--- config.mk ---
export PLATFORM = ihp-sg13g2
export DESIGN_NAME = axis_compare_ctrl
export DESIGN_NICKNAME = d
export VERILOG_FILES = /design/src/rtl/axis_cmp_pkg.sv /design/src/rtl/axis_idle_timer.sv /design/src/rtl/axis_compare_ctrl.sv
export SDC_FILE = /design/constraint.sdc
export NUM_CORES = 1
export LEC_CHECK = 0
export BUFFER_PORTS_ARGS = -buffer_cell sg13g2_buf_2
export CAP_MARGIN = 20
export CORE_ASPECT_RATIO = 1.25
export CORE_MARGIN = 20
export CORE_UTILIZATION = 38
export CTS_BUF_LIST = sg13g2_buf_4
export CTS_CLUSTER_SIZE = 4
export DETAILED_ROUTE_END_ITERATION = 7
export REMOVE_ABC_BUFFERS = 1
export SLEW_MARGIN = 20
export SYNTH_ARGS = -nofsm -noshare
export SYNTH_HDL_FRONTEND = slang
export SYNTH_SLANG_ARGS = --single-unit
--- constraint.sdc ---
create_clock -name i_clk -period 4.4 [get_ports i_clk]
set_input_delay 0.22 -clock i_clk [delete_from_list [all_inputs] [get_ports i_clk]]
set_output_delay 0.22 -clock i_clk [all_outputs]
set_load 0.1 [all_outputs]
--- src/rtl/axis_cmp_pkg.sv ---
// Shared types and default widths for the AXI4-Stream compare controller.
package axis_cmp_pkg;

  localparam int DFLT_DATA_W = 32;
  localparam int DFLT_CNT_W  = 16;

  typedef enum logic [1:0] {
    ST_IDLE = 2'd0,
    ST_RUN  = 2'd1,
    ST_DONE = 2'd2
  } cmp_state_e;

  // Bits needed to hold the value t; never less than one bit.
  function automatic int timer_width(input int t);
    return (t < 2) ? 1 : $clog2(t + 1);
  endfunction

endpackage

--- src/rtl/axis_idle_timer.sv ---
// Down-counter that flags a run as stalled after TIMEOUT consecutive counted
// cycles. A clear reloads the full budget; TIMEOUT of 0 disables expiry.
module axis_idle_timer
  import axis_cmp_pkg::*;
#(
  parameter int TIMEOUT = 1024
) (
  input  logic i_clk,
  input  logic i_resetn,
  input  logic i_clear,
  input  logic i_count,
  output logic o_expire
);

  generate
    if (TIMEOUT == 0) begin : g_off
      logic w_unused;
      assign w_unused = ^{i_clk, i_resetn, i_clear, i_count};
      assign o_expire = 1'b0;
    end else begin : g_on
      localparam int W = timer_width(TIMEOUT);
      localparam logic [W-1:0] LOAD = W'(TIMEOUT);

      logic [W-1:0] r_remaining;

      // Reload on clear, otherwise burn one unit of budget per counted cycle.
      always_ff @(posedge i_clk) begin
        if (!i_resetn) begin
          r_remaining <= LOAD;
        end else if (i_clear) begin
          r_remaining <= LOAD;
        end else if (i_count && (r_remaining != '0)) begin
          r_remaining <= r_remaining - W'(1);
        end
      end

      // Expire in the cycle whose count uses up the last unit of budget.
      assign o_expire = i_count && (r_remaining == W'(1));
    end
  endgenerate

endmodule

--- src/rtl/axis_compare_ctrl.sv ---
// Run-level sequencer comparing two AXI4-Stream sources beat by beat.
// A start command arms a run of beat_count pairs; each pair is consumed only
// when both streams are valid together. The run ends with a pass/fail verdict,
// a saturating mismatch count and a capture of the first mismatching pair, or
// with a timeout if neither stream pairs up for too long.
module axis_compare_ctrl
  import axis_cmp_pkg::*;
#(
  parameter int DATA_W         = DFLT_DATA_W,
  parameter int CNT_W          = DFLT_CNT_W,
  parameter int TIMEOUT_CYCLES = 1024
) (
  input  logic              i_clk,
  input  logic              i_resetn,
  input  logic              i_start,
  input  logic [CNT_W-1:0]  i_beat_count,
  input  logic              i_in1_valid,
  output logic              o_in1_ready,
  input  logic [DATA_W-1:0] i_in1_data,
  input  logic              i_in2_valid,
  output logic              o_in2_ready,
  input  logic [DATA_W-1:0] i_in2_data,
  output logic              o_busy,
  output logic              o_done,
  output logic              o_pass,
  output logic              o_timeout,
  output logic [CNT_W-1:0]  o_mismatch_count,
  output logic [CNT_W-1:0]  o_first_idx,
  output logic [DATA_W-1:0] o_first_a,
  output logic [DATA_W-1:0] o_first_b
);

  cmp_state_e        r_state;
  cmp_state_e        w_next_state;
  logic [CNT_W-1:0]  r_beat_count;
  logic [CNT_W-1:0]  r_beat_idx;
  logic [CNT_W-1:0]  r_mismatch_count;
  logic [CNT_W-1:0]  r_first_idx;
  logic [DATA_W-1:0] r_first_a;
  logic [DATA_W-1:0] r_first_b;
  logic              r_timeout;

  logic w_fire;
  logic w_last;
  logic w_accept;
  logic w_data_diff;
  logic w_timer_clear;
  logic w_timer_count;
  logic w_expire;

  // A pair transfers only when both sources offer a beat during a run; ready
  // is held low while reset is asserted so nothing is consumed mid-reset.
  assign w_fire        = (r_state == ST_RUN) && i_in1_valid && i_in2_valid && i_resetn;
  assign w_last        = w_fire && (r_beat_idx == (r_beat_count - CNT_W'(1)));
  assign w_accept      = i_start && (r_state != ST_RUN);
  assign w_data_diff   = (i_in1_data != i_in2_data);
  assign w_timer_clear = w_accept || w_fire;
  assign w_timer_count = (r_state == ST_RUN) && !w_fire;

  assign o_in1_ready = w_fire;
  assign o_in2_ready = w_fire;

  axis_idle_timer #(
    .TIMEOUT (TIMEOUT_CYCLES)
  ) u_idle_timer (
    .i_clk    (i_clk),
    .i_resetn (i_resetn),
    .i_clear  (w_timer_clear),
    .i_count  (w_timer_count),
    .o_expire (w_expire)
  );

  // Next-state selection: start is honoured only outside a run, and a run
  // ends on its final pair or when the idle timer runs out.
  always_comb begin
    w_next_state = r_state;
    unique case (r_state)
      ST_IDLE, ST_DONE: begin
        if (i_start) begin
          w_next_state = (i_beat_count != '0) ? ST_RUN : ST_DONE;
        end
      end
      ST_RUN: begin
        if (w_last || w_expire) begin
          w_next_state = ST_DONE;
        end
      end
      default: w_next_state = ST_IDLE;
    endcase
  end

  // State, beat bookkeeping and result capture. A fresh start wipes the
  // previous run; the first mismatch is the one seen while the count is zero.
  always_ff @(posedge i_clk) begin
    if (!i_resetn) begin
      r_state          <= ST_IDLE;
      r_beat_count     <= '0;
      r_beat_idx       <= '0;
      r_mismatch_count <= '0;
      r_first_idx      <= '0;
      r_first_a        <= '0;
      r_first_b        <= '0;
      r_timeout        <= 1'b0;
    end else begin
      r_state <= w_next_state;
      if (w_accept) begin
        r_beat_count     <= i_beat_count;
        r_beat_idx       <= '0;
        r_mismatch_count <= '0;
        r_first_idx      <= '0;
        r_first_a        <= '0;
        r_first_b        <= '0;
        r_timeout        <= 1'b0;
      end else if (r_state == ST_RUN) begin
        if (w_fire) begin
          r_beat_idx <= r_beat_idx + CNT_W'(1);
          if (w_data_diff) begin
            if (r_mismatch_count != '1) begin
              r_mismatch_count <= r_mismatch_count + CNT_W'(1);
            end
            if (r_mismatch_count == '0) begin
              r_first_idx <= r_beat_idx;
              r_first_a   <= i_in1_data;
              r_first_b   <= i_in2_data;
            end
          end
        end else if (w_expire) begin
          r_timeout <= 1'b1;
        end
      end
    end
  end

  // Status decode straight from registered state; pass only means anything
  // once the run has finished.
  assign o_busy           = (r_state == ST_RUN);
  assign o_done           = (r_state == ST_DONE);
  assign o_pass           = o_done && (r_mismatch_count == '0) && !r_timeout;
  assign o_timeout        = r_timeout;
  assign o_mismatch_count = r_mismatch_count;
  assign o_first_idx      = r_first_idx;
  assign o_first_a        = r_first_a;
  assign o_first_b        = r_first_b;

endmodule

---- Word-level counts from Yosys, hierarchy flattened ----
Cells that the tools add are included.
storage, ports and cells
  bits of input ports ..................... 85
  logic and storage cells ................. 54
  output and inout bits ................... 102
  register bits ........................... 142
operators by class
  muxes and demuxes ....................... 4
  bitwise logic cells ..................... 2
  equal/unequal tests ..................... 9
  add/subtract/negate cells ............... 4
  reductions and logical operators ........ 26
operators with widths
  operator                                                                  number
  16-bit by 1-bit adder with 16-bit output (second input constant)          2
  32-bit inequality test                                                    1
  16-bit == test                                                            1
  16-bit zero test                                                          1
  16-bit inequality test (second input constant)                            1
  16-bit nonzero test                                                       1
  16-bit by 1-bit subtractor with 16-bit output (second input constant)     1
  11-bit by 1-bit == test with 1-bit output (second input constant)         1
  11-bit nonzero test                                                       1
  11-bit by 1-bit subtractor with 11-bit output (second input constant)     1
  1-bit logical AND                                                         10
  4-bit AND reduction                                                       2
  2-bit two-way mux                                                         3
  2-bit OR reduction                                                        3
  2-bit by 1-bit inequality test with 1-bit output (second input constant)  2
  2-bit one-hot mux with 2 select lines                                     1
  2-bit AND reduction                                                       2
  3-bit AND reduction                                                       1
  2-bit by 1-bit == test with 1-bit output (second input constant)          1
  2-bit == test (second input constant)                                     1
  1-bit zero test                                                           2
  2-bit zero test                                                           1
  1-bit logical OR                                                          2
  2-bit inequality test (second input constant)                             1
  1-bit NOT                                                                 2

---- Longest topological paths before layout ----
  word-level depth ........................ 10
  mapped depth ............................ 11

---- Cells and area by module ----
Synthesis repeated with hierarchy kept, for this count alone.
second synthesis, totals
  cells, all modules ...................... 746
  area, all modules ....................... 14,090.6 sq um
by module, submodules not included
  module             area an instance (sq um)  instances  cells each
  axis_compare_ctrl  12,978.4                  1          677
  axis_idle_timer    1,112.2                   1          69

---- Worst setup path after synthesis ----
OpenSTA, ideal clock, no wires.
  kind .................................... flip-flop to output port
  start point ............................. register r_mismatch_count[0] (netlist: o_mismatch_count[0])
  end point ............................... output port o_pass
  stages on the path, launching flop included .. 4
  buffers on the path ..................... 0
  slack ................................... 2.444 ns
  data arrival time ....................... 1.736 ns
  path through ............................ dfrbpq_1 -> nor4_1 -> nand4_1 -> nor3_1
between the ends
  cells in the longest elaborated chain, start to end .. 3
ends and longest elaborated chain
  what                             line                      text
  from (decl)                      axis_compare_ctrl.sv:37   logic [CNT_W-1:0] r_mismatch_count;
  from (signal assigned)           axis_compare_ctrl.sv:119  r_mismatch_count <= r_mismatch_count + CNT_W'(1);
  16-bit zero test                 axis_compare_ctrl.sv:138  assign o_pass = o_done && (r_mismatch_count == '0) && !r_timeout;
  1-bit logical AND (2 in series)  axis_compare_ctrl.sv:138
  to (decl)                        axis_compare_ctrl.sv:25   output logic o_pass,
Every way passes these cells.

---- Worst setup path after layout ----
  start point ............................. input port i_resetn
  end point ............................... register r_first_b[20] (netlist: o_first_b[20])
between the ends
  cells in the longest elaborated chain, start to end .. 2
  elaborated cells on any way between the ends .. 4
  classes of those cells .................. bitwise: 1; reduce/logical: 3
ends and longest elaborated chain
  what                                                                        line                      text
  from (decl)                                                                 axis_compare_ctrl.sv:14   input logic i_resetn,
  1-bit logical AND or 1-bit NOT (tied branches)                              -
  4-bit AND reduction (no source line) or 2-bit OR reduction (tied branches)  -
  to (signal assigned)                                                        axis_compare_ctrl.sv:124  r_first_b <= i_in2_data;
  to (decl)                                                                   axis_compare_ctrl.sv:40   logic [DATA_W-1:0] r_first_b;
Parallel ways exist; a longest one is shown, timed or not.
A chain may end at the register's enable or synchronous reset.

==> impl_metrics.env <==
export IMPL_run_status="complete, but fails checks"
export IMPL_violations="max-fanout violations"
export IMPL_timing_final_hold_violations=0
export IMPL_die_h_um=252
export IMPL_synth_top_cell_area_share=0.510
export IMPL_cts_buffers=49
export IMPL_routing_usage_on_metal2=0.174
export IMPL_most_used_flip_flop_cell_after_synthesis="dfrbpq_1"
export IMPL_hpwl_um=21600
export IMPL_rows=55
export IMPL_critical_path_reg2reg_endpoint="o_first_b[20]"
export IMPL_critical_path_max_fanout=8
export IMPL_crit_path_top_delay_cell="dlygate4sd3_1"
export IMPL_path_class="in2reg"
export IMPL_worst_slew_pin_transition_ns=0.487
export IMPL_worst_r2r_path_depth=10
export IMPL_fin_worst_hold_slack_ns=0.0973
export IMPL_tritoncts_num_sinks=142
export IMPL_startpoint_type="input pin"
export IMPL_synth_top_cells_by_count="142 x dfrbpq_1, 110 x and2_1, 96 x mux2_1, 57 x xnor2_1, 44 x nor2_1"
export IMPL_postSynthAreaPerCell_um2=19.2
export IMPL_route_vias_total=5609
export IMPL_cts_repair_resize_count=0
export IMPL_clkSlewWorstSetupHoldPaths_ns=0.04
export IMPL_place_worst_setup_slack_ns=1.90
export IMPL_layout_min_cycle_time_ns=2.24
export IMPL_finalSetupViolations=0
export IMPL_setup_slack_ns=2.16
export IMPL_global_route_peak_usage_layer="Metal2"
export IMPL_worstPathCellList="dlygate4sd3_1 > buf_2 > nand3_1 > or2_1 > or2_1 > a21o_1 > buf_1 > buf_1 > buf_1 > buf_1 > mux2_1 > and2_1"
export IMPL_synthesis_area_mm2=0.0136
export IMPL_ant_nets=0
export IMPL_groute_usage_overall=0.0697
export IMPL_clk_root_buffer_cell="buf_4"
export IMPL_ys_top_cells_by_area="dfrbpq_1 51%, mux2_1 13%, and2_1 7.3%"
export IMPL_grt_overflow_total=0
export IMPL_synth_seq_area_share=0.510
export IMPL_reg2reg_slack_ns=2.30
export IMPL_max_fclk_ghz=0.447
export IMPL_worstReg2RegStart="o_mismatch_count[2]"
export IMPL_synth_seq_cells=142
export IMPL_floorplan_core_area_mm2=0.0351
export IMPL_die_area_mm2=0.0528
export IMPL_hold_start="i_beat_count[6]"
export IMPL_cp_arrival_ns=2.51
export IMPL_timing_critical_path_slowest_cell_delay_ns=0.34
export IMPL_synth_most_common_cell="dfrbpq_1"
export IMPL_postRouteWirelength_um=27100
export IMPL_ys_warn_count=1
export IMPL_antenna_violations_before_repair=0
export IMPL_worst_path_most_repeated_cell="buf_1"
export IMPL_boundaryPins=187
export IMPL_final_setup_skew_ns=0.00739
export IMPL_vdd_ir_drop_max_mv=2.24
export IMPL_global_route_wire_length_before_repair_um=41500
export IMPL_drc_errors=0
export IMPL_grt_max_degree=17
export IMPL_detail_route_wl_per_cell_um=24.8
export IMPL_fanout_violations=1
export IMPL_final_estimated_routing_congestion_in_global_placement=0.578
export IMPL_hold_path_class="in2reg"
export IMPL_tns_ns=0
export IMPL_viasPerCell=5.13
export IMPL_global_route_usage_metal4=0
export IMPL_tap_cells=0
export IMPL_tritoncts="done"
export IMPL_crit_path_end_kind="register"
export IMPL_worstPathRequired_ns=4.67
export IMPL_num_antenna_cells=0
export IMPL_globalRoutemetal3Util=0.113
export IMPL_synth_area_leader_cell="dfrbpq_1"
export IMPL_n_fill_cell=2100
export IMPL_final_period_utilization=0.508
export IMPL_drive_gt1_frac=0.226
export IMPL_die_width_um=209
export IMPL_unrepaired_setup_endpoints_after_global_routing="false"
export IMPL_clkLatencyLatePin_ns=0.39
export IMPL_hold_path_endpoint="r_beat_count[6]"
export IMPL_netlist_cell_type_count=34
export IMPL_drtPass1Iterations=5
export IMPL_io_buffer_count=186
export IMPL_finalNetCount=1167
export IMPL_drv_max_cap_violation_count=0
export IMPL_timing_final_max_slew_violations=0
export IMPL_start_util=0.388
export IMPL_maxSlewHeadroom=0.806
export IMPL_first_global_vias=6052
export IMPL_first_iter_violations=229
export IMPL_cts_path_max_buffers=3
export IMPL_htreeDepth=5
export IMPL_synthToLayoutAreaGrowth_pct=23.5
export IMPL_powerDensity_mw_per_mm2=164
export IMPL_synthCells=712
export IMPL_hold_path_depth=3
export IMPL_cellLeakagePower_nw=1210
==> registers in the layout, summed over array words and instances (netlist names) <==
register / cells
o_timeout: 1
r_beat_count: 16
u_idle_timer.g_on.r_remaining: 11
o_first_a: 32
o_first_idx: 16
r_beat_idx: 16
o_mismatch_count: 16
o_first_b: 32
r_state: 2
==> how the worst max path moves through the flow <==
stage	from	to	cells past startpoint
after global placement	i_in2_data[10]	o_first_a[9]	11
after CTS	o_mismatch_count[2]	o_first_b[20]	10
after detailed placement	i_in1_data[27]	o_first_b[20]	11
after global routing	i_resetn	o_first_b[20]	12
final	i_resetn	o_first_b[20]	12
after floorplan	o_mismatch_count[0]	o_first_a[0]	6
==> routing by layer <==
layer | wire length [µm] | up-vias
Metal5 | 0 | -
Metal4 | 288 | 0
Metal3 | 12300 | 37
Metal2 | 14500 | 2445
Metal1 | - | 3127
==> per-stage QoR <==
step	area, µm²	power (mW)	cells	util
after floorplan	14100	1.95	805	-
after global placement	16000	2.02	1030	0.457
after detailed placement	16000	2.02	1030	0.457
after CTS	16800	2.79	1093	0.479
after global routing	16900	2.87	1094	0.480
final	16900	2.77	1094	0.480
==> worst max-delay path: cells and delay by family <==
kind | cells | cell delay [ns]
buffers and inverters | 6 | 1.20
AND/OR/NAND/NOR | 4 | 0.73
multiplexers | 1 | 0.18
AO/OA/AOI/OAI | 1 | 0.17
==> cells in the final DEF, fill, tap and decap left out, drive strengths merged, types with 7 or more instances in the layout <==
cell type  instances
a21o              13
a21oi             25
and2             110
buf              274
dfrbpq           142
inv               35
mux2              96
nand2             22
nand2b             7
nand3             20
nand4             14
nor2              44
nor3              12
nor4              19
o21ai             11
or2                9
tiehi            142
xnor2             57
xor2              12
==> repair_timing <==
action,4_1_cts,5_1_grt
hold buffers,0,1
setup buffers,0,0
hold endpoints to repair,0,3
==> report_power, final <==
group / internal, mW / switching (mW)
clock network: 0.416 / 0.347
logic: 0.0926 / 0.126
registers: 1.77 / 0.0133
==> kinds of logic (layout without fill, tap and decap cells) <==
family                 after synthesis  count (layout)  synth area share
multiplexers                        96              96             0.128
XOR/XNOR                            69              69            0.0734
buffers and inverters               69             310            0.0516
AO/OA/AOI/OAI                       55              55            0.0433
other                                1             142          0.000532
flip-flops                         142             142             0.510
AND/OR/NAND/NOR                    280             280             0.194
==> layout make-up <==
class                      count  area, µm²  share of cell area
clock inverter                14       76.2             0.00452
sequential                   142       6960               0.413
tie                          142       1030              0.0612
inverter                      21        114             0.00678
multi-input combinational    500       5970               0.355
clock buffer                  49        711              0.0422
timing repair buffer         226       1990               0.118
No activity file was read; power rests on OpenSTA's default activity.
